File: config.mk
export PLATFORM = ihp-sg13g2
export DESIGN_NAME = friscv_dmem_arbiter_flat
export DESIGN_NICKNAME = d
export VERILOG_FILES = /design/src/rtl/friscv_dmem_arbiter_if.sv /design/src/rtl/friscv_dmem_arbiter.sv /design/src/flat_wrapper.sv
export SDC_FILE = /design/constraint.sdc
export NUM_CORES = 1
export LEC_CHECK = 0
export BUFFER_PORTS_ARGS = -buffer_cell sg13g2_buf_1
export CAP_MARGIN = 20
export CORE_ASPECT_RATIO = 0.9
export CORE_UTILIZATION = 34
export CTS_BUF_LIST = sg13g2_buf_8
export DETAILED_ROUTE_END_ITERATION = 6
export PLACE_DENSITY_LB_ADDON = 0.1
export SYNTH_ARGS = -nofsm -noshare
export SYNTH_HDL_FRONTEND = slang
export SYNTH_SLANG_ARGS = --single-unit
File: constraint.sdc
create_clock -name clk -period 1.9 [get_ports clk]
set_input_delay 0.285 -clock clk [delete_from_list [all_inputs] [get_ports clk]]
set_output_delay 0.285 -clock clk [all_outputs]
set_load 0.01 [all_outputs]
File: src/rtl/friscv_dmem_arbiter_if.sv
// Core port, debug port and DMEM-side signals of the data-memory arbiter.
// The slave modport is the arbiter's view; master is the view of everything around it.
interface friscv_dmem_arbiter_if #(
    parameter int ADDR_WIDTH = 12,
    parameter int DATA_WIDTH = 32
);
    localparam int BE_WIDTH = DATA_WIDTH / 8;

    logic                  core_req_i;
    logic                  core_we_i;
    logic [BE_WIDTH-1:0]   core_be_i;
    logic [ADDR_WIDTH-1:0] core_addr_i;
    logic [DATA_WIDTH-1:0] core_wdata_i;
    logic                  core_gnt_o;
    logic                  core_rvalid_o;
    logic [DATA_WIDTH-1:0] core_rdata_o;

    logic                  dbg_req_i;
    logic                  dbg_we_i;
    logic [BE_WIDTH-1:0]   dbg_be_i;
    logic [ADDR_WIDTH-1:0] dbg_addr_i;
    logic [DATA_WIDTH-1:0] dbg_wdata_i;
    logic                  dbg_gnt_o;
    logic                  dbg_rvalid_o;
    logic [DATA_WIDTH-1:0] dbg_rdata_o;
    logic                  dbg_lock_i;

    logic                  mem_en_o;
    logic                  mem_we_o;
    logic [BE_WIDTH-1:0]   mem_be_o;
    logic [ADDR_WIDTH-1:0] mem_addr_o;
    logic [DATA_WIDTH-1:0] mem_wdata_o;
    logic [DATA_WIDTH-1:0] mem_rdata_i;

    logic [1:0]            arb_state_o;

    modport slave (
        input  core_req_i, core_we_i, core_be_i, core_addr_i, core_wdata_i,
        output core_gnt_o, core_rvalid_o, core_rdata_o,
        input  dbg_req_i, dbg_we_i, dbg_be_i, dbg_addr_i, dbg_wdata_i, dbg_lock_i,
        output dbg_gnt_o, dbg_rvalid_o, dbg_rdata_o,
        output mem_en_o, mem_we_o, mem_be_o, mem_addr_o, mem_wdata_o,
        input  mem_rdata_i,
        output arb_state_o
    );

    modport master (
        output core_req_i, core_we_i, core_be_i, core_addr_i, core_wdata_i,
        input  core_gnt_o, core_rvalid_o, core_rdata_o,
        output dbg_req_i, dbg_we_i, dbg_be_i, dbg_addr_i, dbg_wdata_i, dbg_lock_i,
        input  dbg_gnt_o, dbg_rvalid_o, dbg_rdata_o,
        input  mem_en_o, mem_we_o, mem_be_o, mem_addr_o, mem_wdata_o,
        output mem_rdata_i,
        input  arb_state_o
    );
endinterface

File: src/rtl/friscv_dmem_arbiter.sv
// Shares the single-port DMEM between the MEM stage and the debug/loader port.
// Grants are combinational; read data is steered back to the port that issued the read.
module friscv_dmem_arbiter #(
    parameter int ADDR_WIDTH   = 12,
    parameter int DATA_WIDTH   = 32,
    parameter int STARVE_LIMIT = 4
) (
    input  logic                  clk,
    input  logic                  rst_n,
    friscv_dmem_arbiter_if.slave  bus
);
    localparam int BE_WIDTH = DATA_WIDTH / 8;
    localparam logic [3:0] LIMIT = 4'(STARVE_LIMIT);

    typedef enum logic [1:0] {
        CORE_PRI = 2'd0,
        DBG_PRI  = 2'd1,
        DBG_LOCK = 2'd2
    } arb_state_e;

    arb_state_e r_state;
    logic [3:0] r_starve_cnt;
    logic       r_core_rvalid;
    logic       r_dbg_rvalid;

    logic                  w_core_gnt;
    logic                  w_dbg_gnt;
    logic [3:0]            w_starve_next;
    logic                  w_mem_we;
    logic [BE_WIDTH-1:0]   w_mem_be;
    logic [ADDR_WIDTH-1:0] w_mem_addr;
    logic [DATA_WIDTH-1:0] w_mem_wdata;

    // Grants are gated by rst_n so nothing is accepted while reset is held.
    always_comb begin
        w_core_gnt = 1'b0;
        w_dbg_gnt  = 1'b0;
        if (rst_n) begin
            case (r_state)
                CORE_PRI: begin
                    w_core_gnt = bus.core_req_i;
                    w_dbg_gnt  = bus.dbg_req_i & ~bus.core_req_i;
                end
                DBG_PRI: begin
                    w_dbg_gnt  = bus.dbg_req_i;
                    w_core_gnt = bus.core_req_i & ~bus.dbg_req_i;
                end
                DBG_LOCK: begin
                    w_dbg_gnt  = bus.dbg_req_i;
                end
                default: begin
                    w_core_gnt = 1'b0;
                    w_dbg_gnt  = 1'b0;
                end
            endcase
        end
    end

    always_comb begin
        w_starve_next = 4'd0;
        if (bus.dbg_req_i && !w_dbg_gnt)
            w_starve_next = (r_starve_cnt >= LIMIT) ? LIMIT : r_starve_cnt + 4'd1;
    end

    always_comb begin
        w_mem_we    = 1'b0;
        w_mem_be    = '0;
        w_mem_addr  = '0;
        w_mem_wdata = '0;
        if (w_core_gnt) begin
            w_mem_we    = bus.core_we_i;
            w_mem_be    = bus.core_be_i;
            w_mem_addr  = bus.core_addr_i;
            w_mem_wdata = bus.core_wdata_i;
        end else if (w_dbg_gnt) begin
            w_mem_we    = bus.dbg_we_i;
            w_mem_be    = bus.dbg_be_i;
            w_mem_addr  = bus.dbg_addr_i;
            w_mem_wdata = bus.dbg_wdata_i;
        end
    end

    // Lock entry needs a debug transfer, which already clears the starve count,
    // so lock entry takes precedence over the starvation promotion.
    always_ff @(posedge clk or negedge rst_n) begin
        if (!rst_n) begin
            r_state       <= CORE_PRI;
            r_starve_cnt  <= 4'd0;
            r_core_rvalid <= 1'b0;
            r_dbg_rvalid  <= 1'b0;
        end else begin
            r_core_rvalid <= w_core_gnt & ~bus.core_we_i;
            r_dbg_rvalid  <= w_dbg_gnt & ~bus.dbg_we_i;
            r_starve_cnt  <= w_starve_next;
            case (r_state)
                CORE_PRI: begin
                    if (w_dbg_gnt && bus.dbg_lock_i)
                        r_state <= DBG_LOCK;
                    else if (w_starve_next == LIMIT)
                        r_state <= DBG_PRI;
                end
                DBG_PRI: begin
                    r_state <= (w_dbg_gnt && bus.dbg_lock_i) ? DBG_LOCK : CORE_PRI;
                end
                DBG_LOCK: begin
                    if (!bus.dbg_lock_i)
                        r_state <= CORE_PRI;
                end
                default: r_state <= CORE_PRI;
            endcase
        end
    end

    assign bus.core_gnt_o    = w_core_gnt;
    assign bus.dbg_gnt_o     = w_dbg_gnt;
    assign bus.mem_en_o      = w_core_gnt | w_dbg_gnt;
    assign bus.mem_we_o      = w_mem_we;
    assign bus.mem_be_o      = w_mem_be;
    assign bus.mem_addr_o    = w_mem_addr;
    assign bus.mem_wdata_o   = w_mem_wdata;
    assign bus.core_rvalid_o = r_core_rvalid;
    assign bus.dbg_rvalid_o  = r_dbg_rvalid;
    assign bus.core_rdata_o  = r_core_rvalid ? bus.mem_rdata_i : '0;
    assign bus.dbg_rdata_o   = r_dbg_rvalid ? bus.mem_rdata_i : '0;
    assign bus.arb_state_o   = r_state;
endmodule

File: src/flat_wrapper.sv
// flat-port wrapper written by rule: the top's interface ports become plain ports
module friscv_dmem_arbiter_flat 
#(
    parameter int ADDR_WIDTH   = 12,
    parameter int DATA_WIDTH   = 32,
    parameter int STARVE_LIMIT = 4
)
  (clk, rst_n, bus_core_req_i, bus_core_we_i, bus_core_be_i, bus_core_addr_i, bus_core_wdata_i, bus_core_gnt_o, bus_core_rvalid_o, bus_core_rdata_o, bus_dbg_req_i, bus_dbg_we_i, bus_dbg_be_i, bus_dbg_addr_i, bus_dbg_wdata_i, bus_dbg_lock_i, bus_dbg_gnt_o, bus_dbg_rvalid_o, bus_dbg_rdata_o, bus_mem_en_o, bus_mem_we_o, bus_mem_be_o, bus_mem_addr_o, bus_mem_wdata_o, bus_mem_rdata_i, bus_arb_state_o);
  friscv_dmem_arbiter_if #(.ADDR_WIDTH(ADDR_WIDTH), .DATA_WIDTH(DATA_WIDTH)) bus_i ();
  input  logic clk;
  input  logic rst_n;
  input wire logic [$bits(bus_i.core_req_i)-1:0] bus_core_req_i;
  input wire logic [$bits(bus_i.core_we_i)-1:0] bus_core_we_i;
  input wire logic [$bits(bus_i.core_be_i)-1:0] bus_core_be_i;
  input wire logic [$bits(bus_i.core_addr_i)-1:0] bus_core_addr_i;
  input wire logic [$bits(bus_i.core_wdata_i)-1:0] bus_core_wdata_i;
  output wire logic [$bits(bus_i.core_gnt_o)-1:0] bus_core_gnt_o;
  output wire logic [$bits(bus_i.core_rvalid_o)-1:0] bus_core_rvalid_o;
  output wire logic [$bits(bus_i.core_rdata_o)-1:0] bus_core_rdata_o;
  input wire logic [$bits(bus_i.dbg_req_i)-1:0] bus_dbg_req_i;
  input wire logic [$bits(bus_i.dbg_we_i)-1:0] bus_dbg_we_i;
  input wire logic [$bits(bus_i.dbg_be_i)-1:0] bus_dbg_be_i;
  input wire logic [$bits(bus_i.dbg_addr_i)-1:0] bus_dbg_addr_i;
  input wire logic [$bits(bus_i.dbg_wdata_i)-1:0] bus_dbg_wdata_i;
  input wire logic [$bits(bus_i.dbg_lock_i)-1:0] bus_dbg_lock_i;
  output wire logic [$bits(bus_i.dbg_gnt_o)-1:0] bus_dbg_gnt_o;
  output wire logic [$bits(bus_i.dbg_rvalid_o)-1:0] bus_dbg_rvalid_o;
  output wire logic [$bits(bus_i.dbg_rdata_o)-1:0] bus_dbg_rdata_o;
  output wire logic [$bits(bus_i.mem_en_o)-1:0] bus_mem_en_o;
  output wire logic [$bits(bus_i.mem_we_o)-1:0] bus_mem_we_o;
  output wire logic [$bits(bus_i.mem_be_o)-1:0] bus_mem_be_o;
  output wire logic [$bits(bus_i.mem_addr_o)-1:0] bus_mem_addr_o;
  output wire logic [$bits(bus_i.mem_wdata_o)-1:0] bus_mem_wdata_o;
  input wire logic [$bits(bus_i.mem_rdata_i)-1:0] bus_mem_rdata_i;
  output wire logic [$bits(bus_i.arb_state_o)-1:0] bus_arb_state_o;
  assign bus_i.core_req_i = bus_core_req_i;
  assign bus_i.core_we_i = bus_core_we_i;
  assign bus_i.core_be_i = bus_core_be_i;
  assign bus_i.core_addr_i = bus_core_addr_i;
  assign bus_i.core_wdata_i = bus_core_wdata_i;
  assign bus_core_gnt_o = bus_i.core_gnt_o;
  assign bus_core_rvalid_o = bus_i.core_rvalid_o;
  assign bus_core_rdata_o = bus_i.core_rdata_o;
  assign bus_i.dbg_req_i = bus_dbg_req_i;
  assign bus_i.dbg_we_i = bus_dbg_we_i;
  assign bus_i.dbg_be_i = bus_dbg_be_i;
  assign bus_i.dbg_addr_i = bus_dbg_addr_i;
  assign bus_i.dbg_wdata_i = bus_dbg_wdata_i;
  assign bus_i.dbg_lock_i = bus_dbg_lock_i;
  assign bus_dbg_gnt_o = bus_i.dbg_gnt_o;
  assign bus_dbg_rvalid_o = bus_i.dbg_rvalid_o;
  assign bus_dbg_rdata_o = bus_i.dbg_rdata_o;
  assign bus_mem_en_o = bus_i.mem_en_o;
  assign bus_mem_we_o = bus_i.mem_we_o;
  assign bus_mem_be_o = bus_i.mem_be_o;
  assign bus_mem_addr_o = bus_i.mem_addr_o;
  assign bus_mem_wdata_o = bus_i.mem_wdata_o;
  assign bus_i.mem_rdata_i = bus_mem_rdata_i;
  assign bus_arb_state_o = bus_i.arb_state_o;
  friscv_dmem_arbiter #(.ADDR_WIDTH(ADDR_WIDTH), .DATA_WIDTH(DATA_WIDTH), .STARVE_LIMIT(STARVE_LIMIT)) u_core (.clk(clk), .rst_n(rst_n), .bus(bus_i));
endmodule
==> results of run 1 <==
[per-layer routing]
layer | global-route usage | vias up | routed length, µm
Metal3 | 0.166 | 10 | 5060
Metal5 | 0 | - | 0
Metal1 | - | 1213 | -
Metal2 | 0.251 | 899 | 5930
Metal4 | 0 | 0 | 58
[per-stage QoR]
step | worst slack, ns | cell area [µm²] | util | hold WS [ns] | power [µW]
floorplan | 0.740 | 2410 | - | 0.248 | 350
global placement | 0.348 | 4230 | 0.633 | 0.266 | 480
detailed placement | 0.299 | 4230 | 0.633 | 0.274 | 483
CTS | 0.296 | 4310 | 0.645 | 0.279 | 644
global route | 0.183 | 4310 | 0.645 | 0.291 | 677
finish | 0.303 | 4310 | 0.645 | 0.279 | 638
[power by group through the flow]
| stage | combinational (µW) | sequential, µW | clock [µW] |
|---|---|---|---|
| 2_1_floorplan | 133 | 217 | 0 |
| 6_report | 263 | 217 | 158 |
| 5_1_grt | 293 | 218 | 166 |
| 3_3_place_gp | 261 | 218 | 0 |
| 4_1_cts | 266 | 217 | 161 |
| 3_5_place_dp | 265 | 219 | 0 |
[worst max-delay path, stage by stage]
cell	delay [ns]
buf_1	0.12
nand3b_1	0.11
a21oi_1	0.16
buf_1	0.18
buf_1	0.18
and2_1	0.12
a21o_1	0.07
buf_1	0.09
[synthesized netlist by cell type]
library cell | count | share of area
nor4_1 | 1 | 0.0045
nand2b_1 | 1 | 0.0038
buf_1 | 13 | 0.039
buf_8 | 5 | 0.049
nor3_1 | 3 | 0.011
a21oi_1 | 3 | 0.011
inv_1 | 1 | 0.0023
and2_1 | 113 | 0.43
a21o_1 | 49 | 0.26
nor2_1 | 2 | 0.0060
dfrbpq_1 | 7 | 0.14
nand3b_1 | 1 | 0.0053
nand2_1 | 1 | 0.0030
nor2_2 | 1 | 0.0045
nand3_1 | 2 | 0.0075
or2_2 | 1 | 0.0045
buf_2 | 1 | 0.0038
nor2b_1 | 1 | 0.0038
o21ai_1 | 1 | 0.0038
nand2_2 | 1 | 0.0045
xnor2_1 | 1 | 0.0060
[logic make-up (layout without fill, tap and decap cells)]
logic type                Yosys count  in the layout
AOI/OAI and AO/OA                  53             53
DFF                                 7              7
xor gates and xnor gates            1              1
and+or+nand+nor                   128            128
buffers and inverters              20            286
[registers in the layout, summed over array words and instances (netlist names)]
name,count
u_core.bus.core_rvalid_o,1
u_core.bus.dbg_rvalid_o,1
u_core.bus.arb_state_o,2
u_core.r_starve_cnt,3
[worst max-delay path by stage]
stage                      from             endpoint  depth (start not counted)
final                     rst_n  bus_mem_wdata_o[12]                          8
after global routing      rst_n  bus_mem_wdata_o[20]                          8
after CTS                 rst_n  bus_mem_wdata_o[16]                          8
after detailed placement  rst_n  bus_mem_wdata_o[12]                          8
after global placement    rst_n  bus_mem_wdata_o[14]                          7
after floorplan           rst_n  bus_mem_wdata_o[10]                          4
[final cells by class]
cell class / instances / area (µm²)
Fill cell: 407 / 2370
Inverter: 1 / 5.44
Clock buffer: 3 / 70.8
Timing Repair Buffer: 281 / 2040
Multi-Input combinational cell: 182 / 1840
Clock inverter: 1 / 5.44
Sequential cell: 7 / 343
==> metrics, run 1 <==
worst setup path class=primary input to primary output; final hold violations=0; most frequent cells in the layout=buf_1, and2_1, a21o_1; status=finished clean; first-pass GRT wire length=15.9 mm; CTS sink cnt=7; power share of the clock group=0.247; drt via density=4.47; XOR/XNOR Fraction of Synth Area=0.00602; hold depth=1; Seq/Total Area, Yosys=0.142; Worst Hold Launch=u_core.r_starve_cnt[2]; drt total wl=11.1 mm; Avg Inst Size Synth=11.5 µm²; final period demand of the worst path=1.60 ns; Post-DRT Antenna Nets=0; largest net degree at the start of global routing=9; Leak=0.166 µW; maxcap violations=0; port bufs=254; placed insts=471; clock transition at the registers of the reported paths=0.02 ns; Max FO, Critical Path=8; length in cells of the worst reg-to-reg path=4; Pre-antenna DRT Iters=4; Mapped Cells=209; mux cell area share after synthesis=0; Root Buffer=buf_8; die area=14200 µm²; post-CTS setup buffer count=0; Reg power frac=0.340; Data required, critical path=1.62 ns; syn_nets=344; hold worst-path end=u_core.r_starve_cnt[1]; WL/cell=23.3 µm; final antenna diode count=0; Post-Synthesis Cell Area=2410 µm²; compound-gate portion of the synthesized area=0.273; CTS tree=done; fin. max-slew vios=0; routability cong.=0.629; largest family of logic cells by synthesized area=simple AND/OR/NAND/NOR gates; I/O pin count=255; max-fanout violation count=0; Worst slew margin=0.926; vias in the first global route=2227; Critical Path Sink Type=primary output; Taps Inserted=0; Skew-Pair Late Insertion Delay=0.12 ns; VDD IR-drop max=0.785 mV; P_int=463 µW; Yosys reg bits=7; RSZ-0062 raised after global routing=no; period utilization=0.840; CTS Hold Bufs=0; Net Sw Frac=0.274; Arrival @ worst endpoint=1.31 ns; Worst-Margin Slew=0.186 ns; row cnt=20; count of different cell masters after synthesis=21; fmax=626 MHz; Die Span Y=115 µm; most common cell after layout, fill and taps aside=buf_1; CTS H-tree lvls=1; Clock Path Buffers=2; final setup skew=0.000422 ns; setup TNS=0 ns; initial antenna violation count=0; CTS Buf Count=3; NetSw=175 µW; Via Count=2122; DRC=0; fraction of final layout cells sized beyond drive strength 1=0.0147; Remaining Overflow, GRT=0; Tot GR Track Use=0.101; pwr dens=148 nW/µm²; final setup fails=0; Yosys Warn Count=1; Core Region=6680 µm²; flop-to-flop setup slack=1.00 ns; FF-to-FF Start=u_core.bus.arb_state_o[0]; post-cts sizing count=0; nature of the critical path startpoint=primary input; nets=611; post-DP HPWL=10.4 mm; Hold Path Class=flop to flop; Logic pwr share=0.412; DRT iter0 DRCs=69; area grow syn2layout=78.7%; reg2reg end=u_core.bus.arb_state_o[0]; simple logic cell fraction of the synthesized area=0.484; Initial Util=0.361; Finished Layout Cells=475; die width=124 µm
(Power assumes the default switching activity.)
==> run 2, diff against run 1 <==
- ABC_AREA: not set -> 1
- CORE_UTILIZATION: 34 -> 32
- clock period: 1.9 -> 1.4 ns (I/O delays scaled with it)
==> run 2 against run 1 <==
Total power rose by 40%. Core utilization fell by 11 points. Die area rose by 21%. Clock skew rose by 0.00066 ns. Clock power rose by 37%. Clock-buffer cell count did not move. Sequential power rose by 36%. Critical path type unchanged. Largest power group unchanged. Highest routed layer unchanged.
==> metrics, run 2 <==
largest net degree at the start of global routing=9; Avg Inst Size Synth=8.89 µm²; crit-path cells=buf_1 -> inv_1 -> a21oi_1 -> nand2_2 -> inv_4 -> buf_2 -> buf_2 -> nand2_1 -> o21ai_1 -> buf_1; fraction of final layout cells sized beyond drive strength 1=0.0432; pwr dens=191 nW/µm²; syn_nets=469; final setup fails=0; maxcap violations=0; most frequent cells in the layout=buf_1, inv_1, nand2_1; CP max stage delay=0.12 ns; WL/cell=20.9 µm; CTS Hold Bufs=0; Synth area leader=nand2_1; final period demand of the worst path=1.29 ns; setup TNS=0 ns; post-DP HPWL=11.7 mm; worst setup path class=primary input to primary output; Post-synth top cells=inv_1, nand2_1, o21ai_1; Pre-antenna DRT Iters=4; initial antenna violation count=0; final instance area=4690 µm²; most common cell after layout, fill and taps aside=buf_1; RSZ-0062 raised after global routing=no; Worst-Margin Slew=0.172 ns; fmax=773 MHz; nature of the critical path startpoint=primary input; register with the most flip-flops=u_core.r_starve_cnt; Arrival @ worst endpoint=1.08 ns; top cell type's share of synthesized area=0.281; nets=738; Mapped Cells=334; DRC=0; DRT iter0 DRCs=111; final hold violations=0; Post-synth top flop=dfrbpq_1; Hold Path Class=primary input to flop; slowest stage cell, crit path=buf_2; row cnt=23; routability cong.=0.596; I/O pin count=255; status=finished clean; count of different cell masters after synthesis=18; clock transition at the registers of the reported paths=0.02 ns; Leak=0.264 µW; final antenna diode count=0; CTS tree=done; area grow syn2layout=57.9%; multi-input logic area=1490 µm²; CTS sink cnt=7; port bufs=254; area of placed instances=4610 µm²; Via Count=2568; Reg area=345 µm²; CTS H-tree lvls=1; Top Family by Delay on Critical Path=buffers and inverters; die width=137 µm; final setup skew=0.00108 ns; Remaining Overflow, GRT=0; max-fanout violation count=0; die area=17300 µm²; Largest register FFs=3; PnR worst setup slack=0.107 ns; Initial Util=0.339; Core Region=8760 µm²; drt total wl=12.6 mm; Filler cells=606; drt via density=4.27; Data required, critical path=1.19 ns; Die Span Y=126 µm; Yosys Warn Count=1; Critical Path Sink Type=primary output; Seq/Total Area, Yosys=0.116; Post-Synthesis Cell Area=2970 µm²; CTS Buf Count=3; Root Buffer=buf_8; Yosys reg bits=7; period utilization=0.924; Max FO, Critical Path=8; fin. max-slew vios=0; pre-CTS WS=0.100 ns; top-count cell post-synth=inv_1; Skew-Pair Late Insertion Delay=0.12 ns; Post-DRT Antenna Nets=0; vias in the first global route=2565; WP buf/inv=6; Clock Path Buffers=2; VDD IR-drop max=2.91 mV; Taps Inserted=0; Worst slew margin=0.931; Synth area leaders=nand2_1, inv_1, o21ai_1, dfrbpq_1, buf_16; Tot GR Track Use=0.0920; first-pass GRT wire length=17.7 mm
-- run 2: cell count changes in the layout (fill, tap and decap cells not counted), sizes merged, moves of 2 or more --
| cell | previous run | this run |
|---|---|---|
| nor2 | 3 | 6 |
| buf | 284 | 286 |
| and2 | 113 | 0 |
| inv | 2 | 123 |
| a21o | 49 | 0 |
| nand2 | 2 | 122 |
| o21ai | 1 | 50 |
-- run 2: worst paths after layout --
| check | start | end | slack [ns] | cells after the start |
|---|---|---|---|---|
| max | rst_n | bus_mem_addr_o[10] | 0.11 | 10 |
| min | bus_dbg_we_i | u_core.bus.dbg_rvalid_o | 0.23 | 2 |
| max reg2reg | u_core.bus.arb_state_o[1] | u_core.bus.arb_state_o[0] | 0.53 | 6 |
| min reg2reg | u_core.r_starve_cnt[2] | u_core.r_starve_cnt[0] | 0.27 | 1 |
| max in group asynchronous | rst_n | u_core.r_starve_cnt[0] | 0.87 | 2 |
| min in group asynchronous | rst_n | u_core.bus.dbg_rvalid_o | 0.33 | 1 |
-- run 2: through the flow --
stage	hold WS (ns)	util	instances	power (µW)
6_report	0.227	0.535	602	894
3_3_place_gp	0.245	0.526	598	675
3_5_place_dp	0.259	0.526	598	681
5_1_grt	0.239	0.535	602	954
2_1_floorplan	0.238	-	334	513
4_1_cts	0.231	0.535	602	900
-- run 2: timing repair --
action / CTS / global route
setup buffers: 0 / 0
gates resized for setup: 0 / 2
setup endpoints to repair: 0 / 11
-- run 2: area by class of cell --
cell class                      instances  area share
Multi-Input combinational cell        186       0.318
Inverter                              122       0.146
Timing Repair Buffer                  283       0.446
Clock buffer                            3      0.0151
Clock inverter                          1     0.00116
Sequential cell                         7      0.0735
-- run 2: worst register-to-register path, stage by stage (launching register included) --
cell and delay [ns]:
dfrbpq_2 0.21, nor2_2 0.09, nand2_2 0.06, nand2_2 0.05, buf_1 0.15, nand4_1 0.12
nor2_1 0.07
-- run 2: cells by family (layout without fill, tap and decap cells) --
family | count (synthesis) | after routing | synth area share
buf+inv | 141 | 409 | 0.382
flops | 7 | 7 | 0.116
simple gates | 133 | 133 | 0.340
compound gates | 53 | 53 | 0.162
-- run 2: metal layers --
layer	track usage	vias up	wire length, µm	part of all wire
Metal5	0	-	0	0
Metal4	0	0	144	0.011
Metal3	0.147	36	5640	0.45
Metal2	0.229	1067	6790	0.54
Metal1	-	1465	-	-
-- run 2: where the power goes --
group / internal (µW) / switching, µW / total [µW]
logic: 162 / 219 / 382
registers: 287 / 8.93 / 296
clock network: 159 / 57.0 / 216
==> run 3, diff against run 2 <==
- ABC_AREA: 1 -> not set
- CORE_UTILIZATION: 32 -> 28
==> run 3 against run 2 <==
Cell count decreased by 21%. Critical endpoint is now bus_mem_wdata_o[6]. Clock-buffer cell count unchanged. Via count decreased by 19%. Core utilization increased by 0.69 points. Global-route usage decreased by 0.42 points. Sequential cell count unchanged.
==> metrics, run 3 (synthesis results as in run 1) <==
Initial Util=0.297; DRC=0; worst hold slack=0.222 ns; final setup fails=0; final antenna diode count=0; vias in the first global route=2238; final period demand of the worst path=1.31 ns; drt via density=4.38; Remaining Overflow, GRT=0; die width=133 µm; nets=613; Worst slew margin=0.908; largest net degree at the start of global routing=9; Critical Path Sink Type=primary output; Skew-Pair Late Insertion Delay=0.12 ns; fmax=761 MHz; multi-input logic area=1850 µm²; most frequent cells in the layout=buf_1, and2_1, a21o_1; Reg area=343 µm²; nature of the critical path startpoint=flop; final setup skew=0.000436 ns; CTS Hold Bufs=0; Hold Path Class=primary input to flop; Post-DRT Antenna Nets=0; area grow syn2layout=82.2%; Tot GR Track Use=0.0878; CTS Buf Count=3; Largest register FFs=3; Die Span Y=123 µm; worst setup path class=flop to primary output; CTS H-tree lvls=1; register with the most flip-flops=u_core.r_starve_cnt; RSZ-0062 raised after global routing=yes; initial antenna violation count=0; DRT iter0 DRCs=54; Via Count=2087; CTS sink cnt=7; Worst-Margin Slew=0.230 ns; Core Region=8100 µm²; maxcap violations=0; post-DP HPWL=10.3 mm; routability cong.=0.627; Arrival @ worst endpoint=1.10 ns; I/O pin count=255; WL/cell=23.2 µm; Data required, critical path=1.19 ns; Filler cells=530; clock transition at the registers of the reported paths=0.02 ns; max-fanout violation count=0; first-pass GRT wire length=16.1 mm; status=finished clean; drt total wl=11.1 mm; period utilization=0.938; Clock Path Buffers=2; VDD IR-drop max=8.12 mV; Leak=0.249 µW; die area=16300 µm²; Max FO, Critical Path=8; most common cell after layout, fill and taps aside=buf_1; fraction of final layout cells sized beyond drive strength 1=0.0356; pre-CTS WS=0.116 ns; Pre-antenna DRT Iters=4; final hold violations=0; Taps Inserted=0; pwr dens=201 nW/µm²; port bufs=254; fin. max-slew vios=0; row cnt=22; Root Buffer=buf_8; PnR worst setup slack=0.0865 ns; CTS tree=done
-- run 3: repair_timing --
| action | CTS | global route |
|---|---|---|
| endpoints found under the setup margin | 0 | 36 |
| resized for setup | 0 | 8 |
| hold endpoints to repair | 0 | 0 |
| setup buffers | 0 | 1 |
-- run 3: worst paths after layout --
kind,startpoint,end,slack (ns),cells after the start
worst max-delay path,u_core.bus.arb_state_o[1],bus_mem_wdata_o[6],0.09,7
worst min-delay path,bus_core_we_i,u_core.bus.core_rvalid_o,0.22,2
worst max register to register,u_core.bus.arb_state_o[0],u_core.bus.arb_state_o[0],0.48,4
worst min register to register,u_core.r_starve_cnt[2],u_core.r_starve_cnt[0],0.27,1
max in group asynchronous,rst_n,u_core.bus.core_rvalid_o,0.84,2
min in group asynchronous,rst_n,u_core.r_starve_cnt[2],0.54,2
-- run 3: final cells by class --
class	instances	area share
Clock buffer	3	0.0161
Inverter	1	0.00124
Multi-Input combinational cell	182	0.420
Timing Repair Buffer	283	0.483
Sequential cell	7	0.0781
Clock inverter	1	0.00124
-- run 3: power by group --
| part | internal [µW] | switching, µW | total (µW) |
|---|---|---|---|
| Clock | 159 | 57.5 | 217 |
| Combinational | 194 | 175 | 369 |
| Sequential | 287 | 7.95 | 295 |
-- run 3: critical path, stage by stage, from the launching register on --
cell	delay [ns]
dfrbpq_1	0.22
nand2_2	0.06
nand3_1	0.14
nor2_2	0.12
buf_8	0.10
buf_1	0.11
a21o_1	0.12
buf_1	0.10
-- run 3: metrics by stage --
stage	util	TNS [ns]	std cells	power [µW]	area, µm²
after floorplan	-	0	209	475	2410
after global placement	0.528	0	472	660	4270
after detailed placement	0.528	0	472	664	4270
after CTS	0.537	0	476	885	4350
after global routing	0.542	-0.00854	477	940	4390
final	0.542	0	477	881	4390
-- run 3: routing by layer --
layer / track usage / wire (µm) / vias up
Metal2: 0.211 / 5810 / 862
Metal5: 0 / 20 / -
Metal4: 0 / 29 / 2
Metal1: - / - / 1213
Metal3: 0.147 / 5210 / 10
